This design was run with a modified .lib file in place of the original IHP SG13G2 PDK's. Gate delays, capacitances and power were changed (see the excerpt below), so these are not the results of the original IHP SG13G2. The PDK's .lef, .gds and wire RC files are unchanged.

### src/rtl/rx_uart.sv
// UART receiver: 16x oversampled line, majority vote per bit, optional even parity,
// single-entry output register with a valid/ready handshake and one-clk error pulses.
module rx_uart #(
  parameter int INPUT_DATA_WIDTH = 8,
  parameter bit PARITY_ENABLED   = 1'b1
) (
  input  logic                        clk,
  input  logic                        reset,
  input  logic                        sample_tick,
  input  logic                        serial_in,
  input  logic                        i_ready,
  output logic [INPUT_DATA_WIDTH-1:0] o_data,
  output logic                        o_valid,
  output logic                        o_busy,
  output logic                        o_parity_err,
  output logic                        o_framing_err,
  output logic                        o_overrun
);

  localparam int IdxW = (INPUT_DATA_WIDTH > 1) ? $clog2(INPUT_DATA_WIDTH) : 1;
  localparam logic [IdxW-1:0] LastIdx = IdxW'(INPUT_DATA_WIDTH - 1);

  typedef enum logic [2:0] {IDLE, START, DATA, PARITY, STOP, WAIT_IDLE} state_e;

  state_e                      state_q, state_d;
  logic [1:0]                  rxSync_q;
  logic [3:0]                  tickCnt_q, tickCnt_d;
  logic [IdxW-1:0]             bitIdx_q, bitIdx_d;
  logic [INPUT_DATA_WIDTH-1:0] shiftReg_q, shiftReg_d;
  logic [INPUT_DATA_WIDTH-1:0] data_q, data_d;
  logic                        sample7_q, sample7_d, sample8_q, sample8_d;
  logic                        parFail_q, parFail_d;
  logic                        valid_q, valid_d;
  logic                        parErr_q, parErr_d, frameErr_q, frameErr_d, overrun_q, overrun_d;
  logic                        rxS, bitMaj;

  assign rxS    = rxSync_q[1];
  assign bitMaj = (sample7_q & sample8_q) | (sample7_q & rxS) | (sample8_q & rxS);

  always_ff @(posedge clk or negedge reset) begin
    if (!reset) begin
      rxSync_q   <= 2'b11;
      state_q    <= IDLE;
      tickCnt_q  <= '0;
      bitIdx_q   <= '0;
      shiftReg_q <= '0;
      data_q     <= '0;
      sample7_q  <= 1'b1;
      sample8_q  <= 1'b1;
      parFail_q  <= 1'b0;
      valid_q    <= 1'b0;
      parErr_q   <= 1'b0;
      frameErr_q <= 1'b0;
      overrun_q  <= 1'b0;
    end else begin
      rxSync_q   <= {rxSync_q[0], serial_in};
      state_q    <= state_d;
      tickCnt_q  <= tickCnt_d;
      bitIdx_q   <= bitIdx_d;
      shiftReg_q <= shiftReg_d;
      data_q     <= data_d;
      sample7_q  <= sample7_d;
      sample8_q  <= sample8_d;
      parFail_q  <= parFail_d;
      valid_q    <= valid_d;
      parErr_q   <= parErr_d;
      frameErr_q <= frameErr_d;
      overrun_q  <= overrun_d;
    end
  end

  always_comb begin
    state_d    = state_q;
    tickCnt_d  = tickCnt_q;
    bitIdx_d   = bitIdx_q;
    shiftReg_d = shiftReg_q;
    data_d     = data_q;
    sample7_d  = sample7_q;
    sample8_d  = sample8_q;
    parFail_d  = parFail_q;
    valid_d    = valid_q;
    parErr_d   = 1'b0;
    frameErr_d = 1'b0;
    overrun_d  = 1'b0;

    if (valid_q && i_ready) valid_d = 1'b0;

    if (sample_tick) begin
      case (state_q)
        IDLE: begin
          if (!rxS) begin
            state_d   = START;
            tickCnt_d = '0;
            bitIdx_d  = '0;
            parFail_d = 1'b0;
          end
        end
        WAIT_IDLE: begin
          if (rxS) state_d = IDLE;
        end
        default: begin
          tickCnt_d = tickCnt_q + 4'd1;
          if (tickCnt_q == 4'd7) sample7_d = rxS;
          if (tickCnt_q == 4'd8) sample8_d = rxS;
          case (state_q)
            START: begin
              if (tickCnt_q == 4'd9 && bitMaj) state_d = IDLE;
              else if (tickCnt_q == 4'd15)     state_d = DATA;
            end
            DATA: begin
              if (tickCnt_q == 4'd9)
                shiftReg_d = (shiftReg_q >> 1) | (INPUT_DATA_WIDTH'(bitMaj) << (INPUT_DATA_WIDTH - 1));
              if (tickCnt_q == 4'd15) begin
                if (bitIdx_q == LastIdx) state_d = PARITY_ENABLED ? PARITY : STOP;
                else                     bitIdx_d = bitIdx_q + 1'b1;
              end
            end
            PARITY: begin
              if (tickCnt_q == 4'd9)  parFail_d = (^shiftReg_q) ^ bitMaj;
              if (tickCnt_q == 4'd15) state_d = STOP;
            end
            STOP: begin
              // Decide mid-stop-bit so the receiver is re-armed before the next start edge.
              if (tickCnt_q == 4'd9) begin
                if (!bitMaj) begin
                  frameErr_d = 1'b1;
                  state_d    = WAIT_IDLE;
                end else begin
                  state_d = IDLE;
                  if (parFail_q)               parErr_d  = 1'b1;
                  else if (valid_q && !i_ready) overrun_d = 1'b1;
                  else begin
                    data_d  = shiftReg_q;
                    valid_d = 1'b1;
                  end
                end
              end
            end
            default: ;
          endcase
        end
      endcase
    end
  end

  assign o_data        = data_q;
  assign o_valid       = valid_q;
  assign o_busy        = (state_q != IDLE);
  assign o_parity_err  = parErr_q;
  assign o_framing_err = frameErr_q;
  assign o_overrun     = overrun_q;

endmodule

### config.mk
export PLATFORM = ihp-sg13g2
export DESIGN_NAME = rx_uart
export DESIGN_NICKNAME = d
export VERILOG_FILES = /design/src/rtl/rx_uart.sv
export SDC_FILE = /design/constraint.sdc
export NUM_CORES = 1
export LEC_CHECK = 0
export ABC_AREA = 1
export BUFFER_PORTS_ARGS = -buffer_cell sg13g2_buf_4
export CORE_MARGIN = 20
export CORE_UTILIZATION = 40
export CTS_BUF_LIST = sg13g2_buf_16
export DETAILED_ROUTE_END_ITERATION = 6
export GPL_TIMING_DRIVEN = 0
export LIB_FILES = /design/modified/sg13g2_stdcell_typ_1p20V_25C.lib
export SLEW_MARGIN = 20
export SYNTH_ARGS = -nofsm -noshare
export SYNTH_HDL_FRONTEND = slang
export SYNTH_SLANG_ARGS = --single-unit
### constraint.sdc
create_clock -name clk -period 1.6 [get_ports clk]
set_clock_uncertainty 0.15 [all_clocks]
set_input_delay 0.16 -clock clk [delete_from_list [all_inputs] [get_ports clk]]
set_output_delay 0.16 -clock clk [all_outputs]
set_load 0.05 [all_outputs]
### ihp-sg13g2_excerpts/config.mk
# Some lines of ihp-sg13g2/config.mk
# A value set with ?= is a default, which the design's own settings replace.
export DONT_USE_CELLS += \
sg13g2_lgcp_1 \
sg13g2_sighold \
sg13g2_slgcp_1 \
sg13g2_dfrbp_2
export IO_PLACER_V ?= Metal2
export IO_PLACER_H ?= Metal3
export CORE_MARGIN ?= 17.5
export PLACE_DENSITY ?= 0.65
export MIN_ROUTING_LAYER    ?= Metal2
export MAX_ROUTING_LAYER    ?= Metal5
### ihp-sg13g2_excerpts/tech.lef
# Some lines of ihp-sg13g2/lef/sg13g2_tech.lef
LAYER Metal2
  TYPE ROUTING ;
  DIRECTION VERTICAL ;
  PITCH 0.48 ;
  WIDTH 0.20 ;
END Metal2
LAYER Metal3
  TYPE ROUTING ;
  DIRECTION HORIZONTAL ;
  PITCH 0.42 ;
  WIDTH 0.20 ;
END Metal3
LAYER Metal4
  TYPE ROUTING ;
  DIRECTION VERTICAL ;
  PITCH 0.48 ;
  WIDTH 0.20 ;
END Metal4
LAYER Metal5
  TYPE ROUTING ;
  DIRECTION HORIZONTAL ;
  PITCH 0.42 ;
  WIDTH 0.20 ;
END Metal5
# Some lines of ihp-sg13g2/lef/sg13g2_stdcell.lef
SITE CoreSite
  CLASS CORE ;
  SIZE 0.48 BY 3.78 ;
END CoreSite
### ihp-sg13g2_excerpts/setRC.tcl
# Some lines of ihp-sg13g2/setRC.tcl
# Resistance in kohm and capacitance in pF, per um of wire. Final timing uses extracted values instead.
set_layer_rc -layer Metal2 -resistance 2.53519E-03 -capacitance 1.69121E-04
set_layer_rc -layer Metal3 -resistance 1.54329E-03 -capacitance 1.82832E-04
set_layer_rc -layer Metal4 -resistance 6.31424E-04 -capacitance 1.66454E-04
set_layer_rc -layer Metal5 -resistance 6.84051E-04 -capacitance 8.57431E-05
set_wire_rc -signal -resistance 2.07259E-03 -capacitance 1.73072E-04
set_wire_rc -clock -resistance 2.48603E-03 -capacitance 1.44812E-04
### ihp-sg13g2_excerpts/modified/cells.lib
/* modified .lib: these are not the original PDK's values */
/* An excerpt, not the whole library; the values are the modified ones that the flow read. Cells:
   for some kinds of gate, the type with the most total area after synthesis of the first run. Some
   cells of the worst setup path after synthesis of the first run are included. Some of that path's
   arcs have their delay table, with only the index points near the path's slews and loads. Further
   tables are examples, with their first few index points only. Everything else is left out. */
/* /design/modified/sg13g2_stdcell_typ_1p20V_25C.lib (modified) */
library (sg13g2_stdcell_typ_1p20V_25C) {
  delay_model : table_lookup;
  capacitive_load_unit (1,pf);
  leakage_power_unit : "1pW";
  time_unit : "1ns";
  voltage_unit : "1V";
  nom_voltage : 1.2;
  power_lut_template (POWER_7x7ds1) {
    variable_1 : input_transition_time;
    variable_2 : total_output_net_capacitance;
  }
  lu_table_template (TIMING_DELAY_7x7ds1) {
    variable_1 : input_net_transition;
    variable_2 : total_output_net_capacitance;
  }
  power_lut_template (passive_POWER_7x1ds1) {
    variable_1 : input_transition_time;
  }
  cell (sg13g2_a21oi_1) {
    area : 9.072;
    cell_leakage_power : 120.201;
    pin (Y) {
      direction : "output";
      function : "!((A1*A2)+B1)";
      max_capacitance : 0.3;
      timing () {
        related_pin : "A1";
        timing_sense : negative_unate;
        timing_type : combinational;
        cell_rise (TIMING_DELAY_7x7ds1) {
          index_1 ("0.0186, 0.0966, 0.174");
          index_2 ("0.001, 0.0234, 0.039");
          values ( \
            "0.0581686, 0.221592, 0.333233", \
            "0.0900833, 0.261841, 0.374008", \
            "0.107553, 0.29568, 0.409274" \
          );
        }
      }
    }
    pin (A1) {
      direction : "input";
      capacitance : 0.00355643;
      rise_capacitance : 0.00352339;
      fall_capacitance : 0.00358947;
    }
    pin (A2) {
      direction : "input";
      capacitance : 0.0035984;
      rise_capacitance : 0.00365307;
      fall_capacitance : 0.00354373;
    }
    pin (B1) {
      direction : "input";
      capacitance : 0.00339638;
      rise_capacitance : 0.00347958;
      fall_capacitance : 0.00331319;
    }
  }
  cell (sg13g2_and2_1) {
    area : 9.072;
    cell_leakage_power : 194.03;
    pin (X) {
      direction : "output";
      function : "(A*B)";
      max_capacitance : 0.3;
      timing () {
        related_pin : "A";
        timing_sense : positive_unate;
        timing_type : combinational;
        cell_rise (TIMING_DELAY_7x7ds1) {
          index_1 ("0.0186, 0.0966, 0.174");
          index_2 ("0.001, 0.0234, 0.039");
          values ( \
            "0.0636456, 0.129679, 0.171634", \
            "0.0945477, 0.161515, 0.203397", \
            "0.114827, 0.182587, 0.224686" \
          );
        }
      }
    }
    pin (A) {
      direction : "input";
      capacitance : 0.00246628;
      rise_capacitance : 0.00246804;
      fall_capacitance : 0.00246452;
    }
    pin (B) {
      direction : "input";
      capacitance : 0.00246004;
      rise_capacitance : 0.00251181;
      fall_capacitance : 0.00240826;
    }
  }
  cell (sg13g2_buf_16) {
    area : 45.36;
    cell_leakage_power : 1343.83;
    pin (X) {
      direction : "output";
      function : "A";
      max_capacitance : 4.8;
      timing () {
        related_pin : "A";
        timing_sense : positive_unate;
        timing_type : combinational;
        cell_fall (TIMING_DELAY_7x7ds1) {
          index_1 ("0.0186, 0.0966");
          index_2 ("0.001, 0.3744, 0.624");
          values ( \
            "0.0637541, 0.130856, 0.166965", \
            "0.101159, 0.169567, 0.205588" \
          );
        }
      }
    }
    pin (A) {
      direction : "input";
      capacitance : 0.0167089;
      rise_capacitance : 0.0169891;
      fall_capacitance : 0.0164287;
    }
  }
  cell (sg13g2_dfrbpq_1) {
    area : 48.9888;
    cell_leakage_power : 740.248;
    pin (Q) {
      direction : "output";
      function : "IQ";
      max_capacitance : 0.3;
      timing () {
        related_pin : "CLK";
        timing_sense : non_unate;
        timing_type : rising_edge;
        cell_fall (TIMING_DELAY_7x7ds1) {
          index_1 ("0.0186, 0.0966");
          index_2 ("0.001, 0.0234");
          values ( \
            "0.195942, 0.26558", \
            "0.243705, 0.313503" \
          );
        }
      }
    }
    pin (CLK) {
      direction : "input";
      capacitance : 0.0034898;
      rise_capacitance : 0.00374138;
      fall_capacitance : 0.00319628;
      internal_power () {
        rise_power (passive_POWER_7x1ds1) {
          index_1 ("0.0186, 0.0966");
          values ( \
            "0.0157969, 0.0152445" \
          );
        }
      }
    }
    pin (D) {
      direction : "input";
      capacitance : 0.00178872;
      rise_capacitance : 0.00177601;
      fall_capacitance : 0.00180145;
    }
    pin (RESET_B) {
      direction : "input";
      capacitance : 0.00640919;
      rise_capacitance : 0.0064217;
      fall_capacitance : 0.00639876;
    }
    ff (IQ,IQN) {
      clear : "RESET_B'";
      clocked_on : "CLK";
      next_state : "D";
    }
  }
  cell (sg13g2_inv_1) {
    area : 5.4432;
    cell_leakage_power : 54.1828;
    pin (Y) {
      direction : "output";
      function : "!(A)";
      max_capacitance : 0.3;
    }
    pin (A) {
      direction : "input";
      capacitance : 0.00372769;
      rise_capacitance : 0.00379496;
      fall_capacitance : 0.00366042;
    }
  }
  cell (sg13g2_inv_4) {
    area : 10.8864;
    pin (Y) {
      direction : "output";
      function : "!(A)";
      max_capacitance : 1.2;
      timing () {
        related_pin : "A";
        timing_sense : negative_unate;
        timing_type : combinational;
        cell_fall (TIMING_DELAY_7x7ds1) {
          index_1 ("0.174, 0.3294");
          index_2 ("0.001, 0.0936");
          values ( \
            "0.0575048, 0.218343", \
            "0.0717909, 0.291535" \
          );
        }
      }
    }
    pin (A) {
      direction : "input";
      capacitance : 0.0145874;
      rise_capacitance : 0.014849;
      fall_capacitance : 0.0143257;
    }
  }
  cell (sg13g2_nand2_1) {
    area : 7.2576;
    cell_leakage_power : 135.68;
    pin (Y) {
      direction : "output";
      function : "!(A*B)";
      max_capacitance : 0.3;
      internal_power () {
        related_pin : "B";
        rise_power (POWER_7x7ds1) {
          index_1 ("0.0186, 0.0966, 0.174");
          index_2 ("0.001, 0.0234, 0.039");
          values ( \
            "0.00264705, 0.00284726, 0.00281376", \
            "0.00244003, 0.00266253, 0.00266958", \
            "0.00259791, 0.00257885, 0.0026292" \
          );
        }
      }
    }
    pin (A) {
      direction : "input";
      capacitance : 0.00346312;
      rise_capacitance : 0.00351317;
      fall_capacitance : 0.00341306;
    }
    pin (B) {
      direction : "input";
      capacitance : 0.00357374;
      rise_capacitance : 0.00371524;
      fall_capacitance : 0.00343224;
    }
  }
  cell (sg13g2_nand3_1) {
    area : 9.072;
    pin (Y) {
      direction : "output";
      function : "!(A*B*C)";
      max_capacitance : 0.3;
      timing () {
        related_pin : "A";
        timing_sense : negative_unate;
        timing_type : combinational;
        cell_fall (TIMING_DELAY_7x7ds1) {
          index_1 ("0.0186, 0.0966");
          index_2 ("0.001, 0.0234");
          values ( \
            "0.0478833, 0.196465", \
            "0.0756685, 0.236618" \
          );
        }
      }
    }
    pin (A) {
      direction : "input";
      capacitance : 0.00345572;
      rise_capacitance : 0.00349889;
      fall_capacitance : 0.00341256;
    }
    pin (B) {
      direction : "input";
      capacitance : 0.00361139;
      rise_capacitance : 0.00373789;
      fall_capacitance : 0.00348488;
    }
    pin (C) {
      direction : "input";
      capacitance : 0.003575;
      rise_capacitance : 0.0037203;
      fall_capacitance : 0.00342971;
    }
  }
  cell (sg13g2_nor2_1) {
    area : 7.2576;
    cell_leakage_power : 87.0697;
    pin (Y) {
      direction : "output";
      function : "!(A+B)";
      max_capacitance : 0.3;
      timing () {
        related_pin : "B";
        timing_sense : negative_unate;
        timing_type : combinational;
        cell_rise (TIMING_DELAY_7x7ds1) {
          index_1 ("0.0186, 0.0966, 0.174, 0.3294");
          index_2 ("0.001, 0.0234, 0.039");
          values ( \
            "0.0382792, 0.181315, 0.278615", \
            "0.0629838, 0.219443, 0.316851", \
            "0.0763281, 0.255365, 0.354163", \
            "0.0945395, 0.318455, 0.427468" \
          );
        }
      }
      internal_power () {
        related_pin : "B";
        rise_power (POWER_7x7ds1) {
          index_1 ("0.0186, 0.0966");
          index_2 ("0.001, 0.0234");
          values ( \
            "0.00257644, 0.00305833", \
            "0.00248022, 0.00276618" \
          );
        }
      }
    }
    pin (A) {
      direction : "input";
      capacitance : 0.00413532;
      rise_capacitance : 0.00409656;
      fall_capacitance : 0.00417408;
    }
    pin (B) {
      direction : "input";
      capacitance : 0.00396992;
      rise_capacitance : 0.00407017;
      fall_capacitance : 0.00386966;
    }
  }
  cell (sg13g2_o21ai_1) {
    area : 9.072;
    cell_leakage_power : 136.771;
    pin (Y) {
      direction : "output";
      function : "!((A1+A2)*B1)";
      max_capacitance : 0.3;
      timing () {
        related_pin : "A1";
        timing_sense : negative_unate;
        timing_type : combinational;
        cell_rise (TIMING_DELAY_7x7ds1) {
          index_1 ("0.0186, 0.0966");
          index_2 ("0.001, 0.0234");
          values ( \
            "0.0808782, 0.270589", \
            "0.115371, 0.309799" \
          );
        }
      }
    }
    pin (A1) {
      direction : "input";
      capacitance : 0.00482132;
      rise_capacitance : 0.00495378;
      fall_capacitance : 0.00468886;
    }
    pin (A2) {
      direction : "input";
      capacitance : 0.00477706;
      rise_capacitance : 0.00504438;
      fall_capacitance : 0.00450973;
    }
    pin (B1) {
      direction : "input";
      capacitance : 0.00458977;
      rise_capacitance : 0.00471846;
      fall_capacitance : 0.00446109;
    }
  }
  cell (sg13g2_or2_1) {
    area : 9.072;
    cell_leakage_power : 125.236;
    pin (X) {
      direction : "output";
      function : "(A+B)";
      max_capacitance : 0.3;
      timing () {
        related_pin : "A";
        timing_sense : positive_unate;
        timing_type : combinational;
        cell_rise (TIMING_DELAY_7x7ds1) {
          index_1 ("0.0186, 0.0966");
          index_2 ("0.001, 0.0234");
          values ( \
            "0.0512937, 0.11133", \
            "0.0851127, 0.145625" \
          );
        }
      }
    }
    pin (A) {
      direction : "input";
      capacitance : 0.00365375;
      rise_capacitance : 0.00363976;
      fall_capacitance : 0.00366772;
    }
    pin (B) {
      direction : "input";
      capacitance : 0.00339974;
      rise_capacitance : 0.00347646;
      fall_capacitance : 0.003323;
    }
  }
}
The following results are with the modified .lib, not the original.
# == Word-level counts from Yosys, hierarchy flattened ==
# Cells that the tools add are included.
# Widths: inputs -> output; s select.
# totals
ff_bits,35
ram_bits,0
input_bits,5
n_memories,0
rom_bits,0
latch_bits,0
# classes
n_mux,48
n_addsub,2
order_cmp,0
n_eq_ne,18
multipliers,0
reduce_logical,21
n_div,0
n_shift,0
bitwise_logic,11
# op_table
operator,count
$mux 3,13
$mux 1,29
$ne 4x4->1 const B,4
$eq 4x4->1 const B,3
$pmux 3 s2,2
$pmux 3 s4,1
$eq 3x3->1 const B,3
$reduce_and 3->1,3
$reduce_and 9->1,1
$or 7x8->8,1
$pmux 4 s2,1
$reduce_bool 2->1,4
$reduce_xor 8->1,1
$reduce_and 7->1,1
$eq 3x2->1 const B,2
$reduce_and 6->1,1
$reduce_bool 6->1,1
$ne 5x5->1 const B,1
$reduce_and 5->1,1
$add 4x1->4 const B,1
$eq 4x3->1 const B,1
$mux 4,1
$ne 2x2->1 const B,2
$not 1->1,4
other kinds (13),18

# == Longest topological paths before layout ==
# Gate-level depths: netlist of the first run.
# logic_depth
word_depth,9
ltp_mapped,11
depth_no_buf,11

# == Least setup slack after synthesis of the first run ==
# OpenSTA, ideal clock, no wires.
# synth_timing
kind,register to register
start,reg state_q[2]
end,reg bitIdx_q[0]
stages_incl_launch_ff,9
slack_ns,0.012
arrival_time_ns,1.283
required_time_ns,1.295
period_less_slack_ns,1.588
cell_sequence,dfrbpq_1 buf_16 nor3_2 inv_4 nand2_1 nand3_1 nor2_1 nor2_1 nor2_1
# synth_between
elab_chain_cells,3
# synth_lines
element,line_no,source
from (decl),25,"state_e state_q, state_d;"
from (signal assigned),57,state_q <= state_d;
$eq 3x2->1 (tied with other cells),105,case (state_q)
$reduce_bool 2->1 (no line) (tied with other cells),-,
$reduce_and 6->1 (no line),-,
to (signal assigned),59,bitIdx_q <= bitIdx_d;
to (decl),28,"logic [IdxW-1:0] bitIdx_q, bitIdx_d;"
# Several ways; a longest one is shown, not always the timed one.
# A chain may end at the register's enable or synchronous reset.

# == Final worst setup path of the first run ==
# layout_timing
start,reg tickCnt_q[0]
end,reg data_q[7] (netlist: o_data[7])
# layout_between
elab_chain_cells,2
# layout_lines
element,line_no,source
from (decl),27,"logic [3:0] tickCnt_q, tickCnt_d;"
from (signal assigned),58,tickCnt_q <= tickCnt_d;
$eq 4x4->1,124,if (tickCnt_q == 4'd9) begin
$reduce_and 7->1 (no line),-,
to (signal assigned),61,data_q <= data_d;
to (decl),30,"logic [INPUT_DATA_WIDTH-1:0] data_q, data_d;"
# No other way between the ends.

# == The excerpt's cells in the synthesized netlist of the first run ==
# synth_cell_usage
cell_type,count,area_um2
dfrbpq_1,35,1714.6
nand2_1,79,573.4
nor2_1,19,137.9
o21ai_1,14,127.0
inv_1,20,108.9
nand3_1,12,108.9
a21oi_1,10,90.7
buf_16,1,45.4
inv_4,2,21.8
and2_1,2,18.1
or2_1,1,9.1
other types (16),33,346.5
total,228,3302.1

# == Slew, load and delay along the worst setup path after synthesis of the first run ==
# OpenSTA, ideal clock, no wires.
# synth_path_start
kind,register to register
launch_clk_at_ns,0.0000
# synth_arcs
cell_type,pins,edges,input_transition_ns,output_load_pF,arc_delay_ns,out_arrival_ns
dfrbpq_1,CLK -> Q,rise -> fall,0.0000,0.0164,0.2325,0.2325
buf_16,A -> X,fall -> fall,0.0746,0.0315,0.0962,0.3286
nor3_2,A -> Y,fall -> rise,0.0240,0.0335,0.2341,0.5628
inv_4,A -> Y,rise -> fall,0.2650,0.0710,0.2135,0.7762
nand2_1,B -> Y,fall -> rise,0.1547,0.0035,0.0799,0.8562
nand3_1,A -> Y,rise -> fall,0.0582,0.0226,0.2114,1.0675
nor2_1,B -> Y,fall -> rise,0.2310,0.0041,0.1098,1.1773
nor2_1,B -> Y,rise -> fall,0.0940,0.0039,0.0564,1.2337
nor2_1,B -> Y,fall -> rise,0.0369,0.0018,0.0491,1.2828
# synth_path_end
arrival_time_ns,1.2828
required_time_ns,1.2947
slack_ns,0.0119

The following results are with the modified .lib, not the original.
==> results of run 1 <==
==> kinds of logic (layout without fill, tap and decap cells) <==
family,Yosys count,in the layout,synth area share
AOI/OAI and AO/OA,26,26,0.0725
and+or+nand+nor,136,136,0.330
DFF,35,35,0.519
buffers and inverters,31,85,0.0786
==> per-stage QoR <==
step,total power [mW],utilization
2_1_floorplan,2.85,-
3_3_place_gp,3.01,0.452
3_5_place_dp,3.03,0.460
4_1_cts,4.19,0.530
5_1_grt,4.41,0.550
6_report,4.26,0.550
==> layout make-up <==
class	count	share of cell area
Sequential cell	35	0.398
Multi-Input combinational cell	162	0.323
Clock buffer	9	0.0946
Clock inverter	5	0.00631
Inverter	26	0.0433
Timing Repair Buffer	40	0.110
Buffer	5	0.0248
==> sequential cells by signal, summed over array words and instances (netlist names) <==
register and cells:
o_overrun 1, o_parity_err 1, rxSync_q 2, sample8_q 1
o_data 8, state_q 3, parFail_q 1, o_framing_err 1
bitIdx_q 3, sample7_q 1, o_valid 1, tickCnt_q 4
shiftReg_q 8
==> how the worst max path moves through the flow <==
stage	slack [ps]	to	cells past startpoint	startpoint
2_1_floorplan	10	bitIdx_q[0]	8	state_q[2]
3_3_place_gp	-120	bitIdx_q[0]	8	state_q[1]
3_5_place_dp	-290	o_data[6]	11	state_q[2]
4_1_cts	7	o_data[6]	11	state_q[2]
5_1_grt	-20	o_data[7]	11	tickCnt_q[0]
6_report	70	o_data[7]	11	tickCnt_q[0]
==> critical path, stage by stage (launching register included) <==
cell and delay, ps:
sg13g2_dfrbpq_2 260, sg13g2_inv_2 70, sg13g2_nor4_2 160, sg13g2_buf_2 130, sg13g2_nand2_2 80, sg13g2_nor2_2 80
sg13g2_nand3_1 100, sg13g2_buf_4 110, sg13g2_buf_16 90, sg13g2_inv_16 50, sg13g2_nand2_2 60, sg13g2_nand2_2 40
==> placed cells by master, fill, tap and decap left out, types with 2 or more instances in the layout <==
cell              n
sg13g2_nand2_1   68
sg13g2_dfrbpq_1  33
sg13g2_inv_1     23
sg13g2_buf_4     20
sg13g2_nor2_1    17
sg13g2_buf_1     17
sg13g2_o21ai_1   14
sg13g2_nand2_2   12
sg13g2_nand3_1   12
sg13g2_buf_16    11
sg13g2_nand2b_1   9
sg13g2_a21oi_1    9
sg13g2_inv_2      6
sg13g2_nor3_1     4
sg13g2_buf_2      4
sg13g2_nor3_2     3
sg13g2_nor2_2     3
sg13g2_a22oi_1    2
sg13g2_and2_1     2
sg13g2_dfrbpq_2   2
==> routing by layer <==
| layer | routed length (um) | global-route usage | vias up |
|---|---|---|---|
| Metal4 | 11 | 0 | 0 |
| Metal3 | 2480 | 0.0764 | 4 |
| Metal5 | 0 | 0 | - |
| Metal1 | - | - | 850 |
| Metal2 | 2740 | 0.0990 | 632 |
==> power groups by stage <==
stage | Combinational, mW | Sequential (mW) | Clock, mW
CTS | 0.917 | 2.16 | 1.12
floorplan | 0.702 | 2.15 | 0
detailed placement | 0.865 | 2.16 | 0
global route | 1.09 | 2.18 | 1.15
finish | 0.987 | 2.17 | 1.10
global placement | 0.853 | 2.16 | 0
==> repair_timing <==
action / CTS / global route
pin swaps: 5 / 6
setup endpoints to repair: 25 / 19
gates resized for setup: 12 / 18
setup buffers: 6 / 8
hold buffers: 1 / 0
endpoints found under the hold margin: 1 / 0
==> results.md, run 1 <==
* Area leader, netlist: sg13g2_dfrbpq_1
* Least-Margin Pin Slew at 278 ps
* Final critical-path setup slack at 68.9 ps
* Synthesis Warnings at 1
* Hold path start: i_ready
* H-tree levels at 3
* Remaining Overflow, GRT at 0
* Number of placement rows at 23
* Antenna violations before repair at 0
* Vias in the first global route at 1511
* Final setup vio count at 0
* Most numerous cell in the Yosys netlist: sg13g2_nand2_1
* Cells after synthesis at about 230
* Critical path data arrival time at 1390 ps
* Type of the tightest min-delay check: in2reg
* Number of nets in the finished design at 284
* Endpoint type of the worst setup path: flip-flop
* Fraction of layout cells with a size suffix above 1 at 0.238
* Total leakage power at 270 nW
* IO Pins at 18
* End point of the worst hold path: o_overrun
* DRC violation count after routing at 0
* Synthesized area per cell at 14.5 um^2
* Vias at 1486
* P per Cell Area at roughly 990 nW/um^2
* Hold violation count in the final report at 0
* Antenna-violating nets left at 0
* Horiz. Die Dim at approximately 130 um
* Number of storage elements in the synthesis netlist at 35
* Number of max-slew violations in the final report at 0
* Maximum clock path buffer count at 2
* Number of sinks handled by clock tree synthesis at 35
* Switching part of the total at 0.237
* Die area at 17100 um^2
* Total area of multi-input combinational cells at around 1400 um^2
* Startpoint class of the critical path: flip-flop
* Share of power burned in registers at 0.509
* Data required time of the critical path at between 1000 and 1500 ps
* Part of the power in combinational logic at 0.232
* Reg area at between 1500 and 2000 um^2
* Maximum fanout count along the critical path at 8
* Pin count of the biggest net entering global routing at 9
* Cells on worst reg2reg path at 11
* Core region area at 7850 um^2
* Design internal power at between 3 and 4 mW
* Post-synthesis cell area at 3300 um^2
* Total track usage at 0.0432
* Placed cell count at 253
* TritonCTS clock tree: built
* Net switching component of the power at 1.01 mW
* Final non-filler cell total at 282
* Worst-Skew Late Latency at about 160 ps
* Max-slew headroom at 0.889
* Pre-antenna DRT Iters at 4
* Number of distinct library cells after synthesis at 27
* Reg-to-reg critical path endpoint: o_data[7]
* Number of well taps at 0
* Final min period at 1530 ps
* Number of violations reported at the end of detailed-routing iteration 0 at 55
* Wirelength per Cell at 18.6 um
* Wire length of the first global-routing pass at 8380 um
* Status: finished, final reports clean
* Top FF cell, synth: sg13g2_dfrbpq_1
* Buffer cell driving the clock tree root: sg13g2_buf_16
* Worst-case setup slack after placement at -286 ps
* Portion of the post-synthesis area used by sequential elements at 0.519
* DP Area at about 3600 um^2
* Fin crit share at 0.957
* Chip height at 131 um
* Kind of critical path: reg2reg
* Worst r2r src: tickCnt_q[0]
* Number of filler cells placed in the layout at 448
* Minimum setup slack among reg-to-reg paths at 70 ps
* Relative contribution of the clock network to total power at 0.259
* Area fraction of the dominant cell type after synthesis at 0.519
* Most frequent cells after synthesis: sg13g2_nand2_1, sg13g2_dfrbpq_1, sg13g2_inv_1, sg13g2_nor2_1, sg13g2_o21ai_1
* Detailed placement HPWL at 3740 um
* Cells on Worst Hold Path at 2
* Peak Freq at ~650 MHz
* Vias per std cell at roughly 5.3
* Number of max-fanout violations in the final report at 0
* Number of max-cap violations at 0
* Antenna diode instance count at 0
* Total negative slack at 0 ps
* Clock slew at reported path FFs at 20 ps
* Worst Hold Margin at 11.6 ps
* Number of port buffers at 17
* Worst IR drop on VDD at 8.44 mV
* Placer Congestion at approximately 0.5
* Relative area change from synthesis to final layout at 30.7%
* Total length of routed wires at around 5200 um
* Cts bufs inserted at 9
* Post-Synthesis Net Count at 233
* Post-Layout Inst Area at 4320 um^2
* Unrepaired setup endpoints after global routing: yes
* Synth top area cells: sg13g2_dfrbpq_1, sg13g2_nand2_1, sg13g2_nor2_1, sg13g2_o21ai_1, sg13g2_inv_1
* Starting density of the core at 0.421
Power figures use the tool's default switching activity.
==> run 2, diff against run 1 <==
==> constraint.sdc (replaced) <==
create_clock -name clk -period 1.7 [get_ports clk]
set_clock_uncertainty 0.15 [all_clocks]
set_input_delay 0.17 -clock clk [delete_from_list [all_inputs] [get_ports clk]]
set_output_delay 0.17 -clock clk [all_outputs]
set_load 0.05 [all_outputs]
The following results are with the modified .lib, not the original.
==> results.md, run 2 (synthesis results as in run 1) <==
* Chip height at 131 um (unchanged)
* Wire length of the first global-routing pass at 8340 um (was 8380 um)
* Clock slew at reported path FFs at 20 ps (about the same)
* Number of well taps at 0 (unchanged)
* Worst-path cell with the longest stage delay: sg13g2_dfrbpq_2 (unchanged)
* Max-slew headroom at 0.888 (was 0.889)
* Antenna violations before repair at 0 (unchanged)
* Number of violations reported at the end of detailed-routing iteration 0 at 53 (was 55)
* Metal3 routing resource usage after global routing at 0.0760 (was 0.0764)
* Buffer cell driving the clock tree root: sg13g2_buf_16 (unchanged)
* Horiz. Die Dim at 131 um (unchanged)
* Worst-Skew Late Latency at 160 ps (about the same)
* Cells traversed along the worst timing path: inv_2 > nor4_2 > buf_2 > nand2_2 > nor2_2 > nand3_1 > buf_4 > buf_4 > inv_4 > nand2_1 > nand2_1 (was inv_2 > nor4_2 > buf_2 > nand2_2 > nor2_2 > nand3_1 > buf_4 > buf_16 > inv_16 > nand2_2 > nand2_2)
* Peak Freq at 640 MHz (was 653 MHz)
* Least-Margin Pin Slew at 281 ps (was 278 ps)
* TritonCTS clock tree: built (unchanged)
* Total track usage at 0.0430 (was 0.0432)
* Buf/Inv on CP at 5 (unchanged)
* IO Pins at 18 (unchanged)
* Maximum clock path buffer count at 2 (unchanged)
* GR Layer Usage Metal2 at 0.0985 (was 0.0990)
* Startpoint class of the critical path: flip-flop (unchanged)
* Total negative slack at 0 ps (unchanged)
* Number of port buffers at 17 (unchanged)
* Maximum fanout count along the critical path at 8 (unchanged)
* Fin crit share at 0.919 (was 0.957)
* Core region area at 7850 um^2 (unchanged)
* Worst IR drop on VDD at 6.38 mV (was 8.44 mV)
* P per Cell Area at 948 nW/um^2 (was 987 nW/um^2)
* Kind of critical path: reg2reg (unchanged)
* Data required time of the critical path at 1560 ps (was 1460 ps)
* DRC violation count after routing at 0 (unchanged)
* Remaining Overflow, GRT at 0 (unchanged)
* Detailed placement HPWL at 3740 um (unchanged)
* Total length of routed wires at 5100 um (was 5230 um)
* Starting density of the core at 0.421 (unchanged)
* Endpoint type of the worst setup path: flip-flop (unchanged)
* Number of stages on the worst setup path at 11 (unchanged)
* Number of placement rows at 23 (unchanged)
* Pre-antenna DRT Iters at 5 (was 4)
* Type of the tightest min-delay check: in2reg (unchanged)
* Number of max-slew violations in the final report at 0 (unchanged)
* Cts bufs inserted at 9 (unchanged)
* Commonest cells after routing, fill and taps aside: sg13g2_nand2_1, sg13g2_dfrbpq_1, sg13g2_inv_1 (unchanged)
* Hold violation count in the final report at 0 (unchanged)
* Vias per std cell at 5.29 (was 5.27)
* Final min period at 1560 ps (was 1530 ps)
* Number of nets in the finished design at 276 (was 284)
* Maximum cell stage delay along the critical path at 250 ps (was 260 ps)
* H-tree levels at 3 (unchanged)
* Pin count of the biggest net entering global routing at 9 (unchanged)
* Worst r2r src: tickCnt_q[0] (unchanged)
* Total leakage power at 275 nW (was 270 nW)
* PnR Total Power at 3.96 mW (was 4.26 mW)
* Final setup vio count at 0 (unchanged)
* Hold path start: i_ready (unchanged)
* Unrepaired setup endpoints after global routing: no (was yes)
* Status: finished, final reports clean (unchanged)
* Timing startpoint of the critical path: tickCnt_q[0] (unchanged)
* Cells on worst reg2reg path at 11 (unchanged)
* Fraction of layout cells with a size suffix above 1 at 0.219 (was 0.238)
* Number of max-fanout violations in the final report at 0 (unchanged)
* Worst setup path end: o_data[6] (was o_data[7])
* Critical path data arrival time at 1420 ps (was 1390 ps)
* Metal4 track demand over resource at 0 (unchanged)
* Die area at 17100 um^2 (unchanged)
* Wirelength per Cell at 18.6 um (about the same)
* Antenna diode instance count at 0 (unchanged)
* Antenna-violating nets left at 0 (unchanged)
* Vias in the first global route at 1492 (was 1511)
* Relative area change from synthesis to final layout at 26.4% (was 30.7%)
* Busiest metal layer after global routing: Metal2 (unchanged)
* Number of max-cap violations at 0 (unchanged)
* Placer Congestion at 0.503 (unchanged)
* Number of sinks handled by clock tree synthesis at 35 (unchanged)
* Family with the most delay on the worst path: simple AND/OR/NAND/NOR gates (unchanged)
* Reg-to-reg critical path endpoint: o_data[6] (was o_data[7])
* Minimum setup slack among reg-to-reg paths at 140 ps (was 70 ps)
* Most common library cell in the layout ignoring fill and taps: sg13g2_nand2_1 (unchanged)
* Vias at 1449 (was 1486)
run 2: cell types whose count changed in the layout (fill, tap and decap cells not counted), sizes merged:
| cell | previous run | this run |
|---|---|---|
| buf | 53 | 45 |
run 2: worst min-delay path by stage:
stage | to | cells after the start
after floorplan | rxSync_q[1] | 0
after global placement | rxSync_q[1] | 0
after detailed placement | rxSync_q[1] | 0
after CTS | o_overrun | 2
after global routing | o_overrun | 2
final | o_overrun | 2
run 2: layout make-up:
cell class / instances / area, um^2
Clock buffer: 9 / 408
Clock inverter: 5 / 27.2
Timing Repair Buffer: 32 / 383
Sequential cell: 35 / 1720
Inverter: 26 / 169
Multi-Input combinational cell: 162 / 1360
Fill cell: 457 / 3670
Buffer: 5 / 102
run 2: timing repair:
item / in CTS / in global routing
pin swaps: 2 / 5
hold endpoints to repair: 1 / 0
endpoints found under the setup margin: 16 / 21
hold buffers: 1 / 0
gates resized for setup: 6 / 13
setup buffers: 3 / 3
run 2: power breakdown:
part           switching (mW)  total, mW  internal (mW)
logic                   0.510      0.872          0.362
registers               0.110       2.05           1.94
clock network           0.308       1.04          0.731
total                   0.928       3.96           3.03
run 2: routing by layer:
metal	part of all wire	wire length, um	vias to the layer above
Metal5	0	0	-
Metal4	0.0022	11	0
Metal3	0.48	2450	4
Metal2	0.52	2640	614
Metal1	-	-	831
run 2: through the flow:
stage	utilization	instance area, um^2	setup slack, ps	hold slack [ps]	std cells
2_1_floorplan	-	3300	112	86.5	228
3_3_place_gp	0.452	3550	-23.7	88.8	245
3_5_place_dp	0.460	3610	-186	89.3	253
4_1_cts	0.523	4100	18.5	11.9	271
5_1_grt	0.532	4170	10.3	13.5	274
6_report	0.532	4170	138	21.4	274
==> run 3, diff against run 2 <==
--- a/config.mk
+++ b/config.mk
@@ -13,6 +13,7 @@
 export DETAILED_ROUTE_END_ITERATION = 6
 export GPL_TIMING_DRIVEN = 0
 export LIB_FILES = /design/modified/sg13g2_stdcell_typ_1p20V_25C.lib
+export PLACE_DENSITY_LB_ADDON = 0.08
 export SLEW_MARGIN = 20
 export SYNTH_ARGS = -nofsm -noshare
 export SYNTH_HDL_FRONTEND = slang
The following results are with the modified .lib, not the original.
==> results.md, run 3 (synthesis results as in run 1) <==
* Status: finished, final reports clean (unchanged)
* Final setup vio count at 0 (unchanged)
* Number of filler cells placed in the layout at 473 (was 457)
* Vias in the first global route at 1551 (was 1492)
* Commonest cells after routing, fill and taps aside: sg13g2_nand2_1, sg13g2_dfrbpq_1, sg13g2_inv_1 (unchanged)
* Horiz. Die Dim at 131 um (unchanged)
* Max-slew headroom at 0.889 (was 0.888)
* Final critical-path setup slack at 143 ps (was 138 ps)
* Number of violations reported at the end of detailed-routing iteration 0 at 79 (was 53)
* Antenna diode instance count at 0 (unchanged)
* Final min period at 1560 ps (about the same)
* Maximum cell stage delay along the critical path at 220 ps (was 250 ps)
* Kind of critical path: reg2reg (unchanged)
* Most common library cell in the layout ignoring fill and taps: sg13g2_nand2_1 (unchanged)
* Fraction of layout cells with a size suffix above 1 at 0.214 (was 0.219)
* Placed cell count at 253 (unchanged)
* Startpoint class of the critical path: flip-flop (unchanged)
* Maximum fanout count along the critical path at 8 (unchanged)
* Total track usage at 0.0455 (was 0.0430)
* Final non-filler cell total at 276 (was 274)
* Number of max-slew violations in the final report at 0 (unchanged)
* Wire length of the first global-routing pass at 8750 um (was 8340 um)
* Type of the tightest min-delay check: in2reg (unchanged)
* Number of placement rows at 23 (unchanged)
* Number of sinks handled by clock tree synthesis at 35 (unchanged)
* H-tree levels at 3 (unchanged)
* DP Area at 3610 um^2 (unchanged)
* Number of well taps at 0 (unchanged)
* Post-Layout Inst Area at 4190 um^2 (was 4170 um^2)
* Fin crit share at 0.916 (was 0.919)
* Remaining Overflow, GRT at 0 (unchanged)
* Unrepaired setup endpoints after global routing: no (unchanged)
* Endpoint type of the worst setup path: flip-flop (unchanged)
* Antenna violations before repair at 0 (unchanged)
* Number of max-cap violations at 0 (unchanged)
* Pre-antenna DRT Iters at 4 (was 5)
* Hold violation count in the final report at 0 (unchanged)
* Worst-Skew Late Latency at 160 ps (about the same)
* Placer Congestion at 0.499 (was 0.503)
* Worst-path cell with the longest stage delay: sg13g2_dfrbpq_1 (was sg13g2_dfrbpq_2)
* Pin count of the biggest net entering global routing at 9 (unchanged)
* Vias at 1508 (was 1449)
* Cts bufs inserted at 9 (unchanged)
* Vias per std cell at 5.46 (was 5.29)
* TritonCTS clock tree: built (unchanged)
* Cells traversed along the worst timing path: buf_8 > nor3_2 > buf_1 > a21oi_2 > nand2_1 > inv_2 > nand2b_1 > a22oi_1 (was inv_2 > nor4_2 > buf_2 > nand2_2 > nor2_2 > nand3_1 > buf_4 > buf_4 > inv_4 > nand2_1 > nand2_1)
* Core region area at 7850 um^2 (unchanged)
* Wirelength per Cell at 18.9 um (was 18.6 um)
* Peak Freq at 642 MHz (was 640 MHz)
* Clock slew at reported path FFs at 20 ps (about the same)
* Worst IR drop on VDD at 9.79 mV (was 6.38 mV)
* Data required time of the critical path at 1540 ps (was 1560 ps)
* Number of max-fanout violations in the final report at 0 (unchanged)
* End-of-flow core utilization at 0.534 (was 0.532)
* Least-Margin Pin Slew at 279 ps (was 281 ps)
* Buffer cell driving the clock tree root: sg13g2_buf_16 (unchanged)
* IO Pins at 18 (unchanged)
* Worst Hold Margin at 18.1 ps (was 21.4 ps)
* Critical path data arrival time at 1400 ps (was 1420 ps)
* P per Cell Area at 947 nW/um^2 (was 948 nW/um^2)
* PnR Total Power at 3.96 mW (about the same)
* Total length of routed wires at 5210 um (was 5100 um)
* Die area at 17100 um^2 (unchanged)
* Chip height at 131 um (unchanged)
* Number of port buffers at 17 (unchanged)
* Maximum clock path buffer count at 2 (unchanged)
* DRC violation count after routing at 0 (unchanged)
* Relative area change from synthesis to final layout at 26.8% (was 26.4%)
* Total negative slack at 0 ps (unchanged)
* Total leakage power at 268 nW (was 275 nW)
* Starting density of the core at 0.421 (unchanged)
* Antenna-violating nets left at 0 (unchanged)
* Number of nets in the finished design at 278 (was 276)
* Detailed placement HPWL at 3870 um (was 3740 um)
* Worst-case setup slack after placement at -163 ps (was -186 ps)
-- run 3: cell count changes in the layout (fill, tap and decap cells not counted) --
cell | before | now
sg13g2_buf_1 | 10 | 13
sg13g2_buf_2 | 4 | 3
sg13g2_inv_1 | 22 | 23
sg13g2_inv_2 | 6 | 5
sg13g2_nand2_1 | 77 | 76
sg13g2_nand2_2 | 3 | 4
-- run 3: layout make-up --
| type | instances | area [um^2] | area share |
|---|---|---|---|
| multi-input combinational | 162 | 1370 | 0.326 |
| timing repair buffer | 34 | 397 | 0.0949 |
| clock inverter | 5 | 27.2 | 0.00650 |
| buffer | 5 | 99.8 | 0.0238 |
| clock buffer | 9 | 408 | 0.0975 |
| sequential | 35 | 1720 | 0.411 |
| inverter | 26 | 167 | 0.0399 |
-- run 3: per-layer routing --
layer | track usage | wire (um)
Metal3 | 0.0778 | 2540
Metal5 | 0 | 0
Metal4 | 0 | 62
Metal2 | 0.108 | 2610
-- run 3: worst paths after layout --
path / from / end / slack (ps) / depth (start not counted)
worst max-delay path: state_q[0] / tickCnt_q[2] / 140 / 8
worst min-delay path: i_ready / o_overrun / 20 / 2
worst max register to register: state_q[0] / tickCnt_q[2] / 140 / 8
worst min register to register: rxSync_q[0] / rxSync_q[1] / 100 / 0
max in group asynchronous: reset / o_valid / 490 / 4
min in group asynchronous: reset / state_q[2] / 250 / 2
-- run 3: where the power goes --
part | internal [mW] | switching [mW] | total (mW)
combinational | 0.366 | 0.513 | 0.879
sequential | 1.94 | 0.108 | 2.04
clock | 0.731 | 0.311 | 1.04
-- run 3: timing repair --
action | 4_1_cts | 5_1_grt
endpoints found under the setup margin | 17 | 24
hold endpoints to repair | 1 | 0
gates resized for setup | 6 | 12
hold buffers | 1 | 0
setup buffers | 3 | 5
cloned | 0 | 0
pin swaps | 2 | 4
-- run 3: critical path, delay by kind of cell, from the launching register on --
| kind | cells | cell delay, ps |
|---|---|---|
| buffers and inverters | 3 | 410 |
| and+or+nand+nor | 3 | 410 |
| AOI/OAI and AO/OA | 2 | 200 |
| DFF | 1 | 220 |
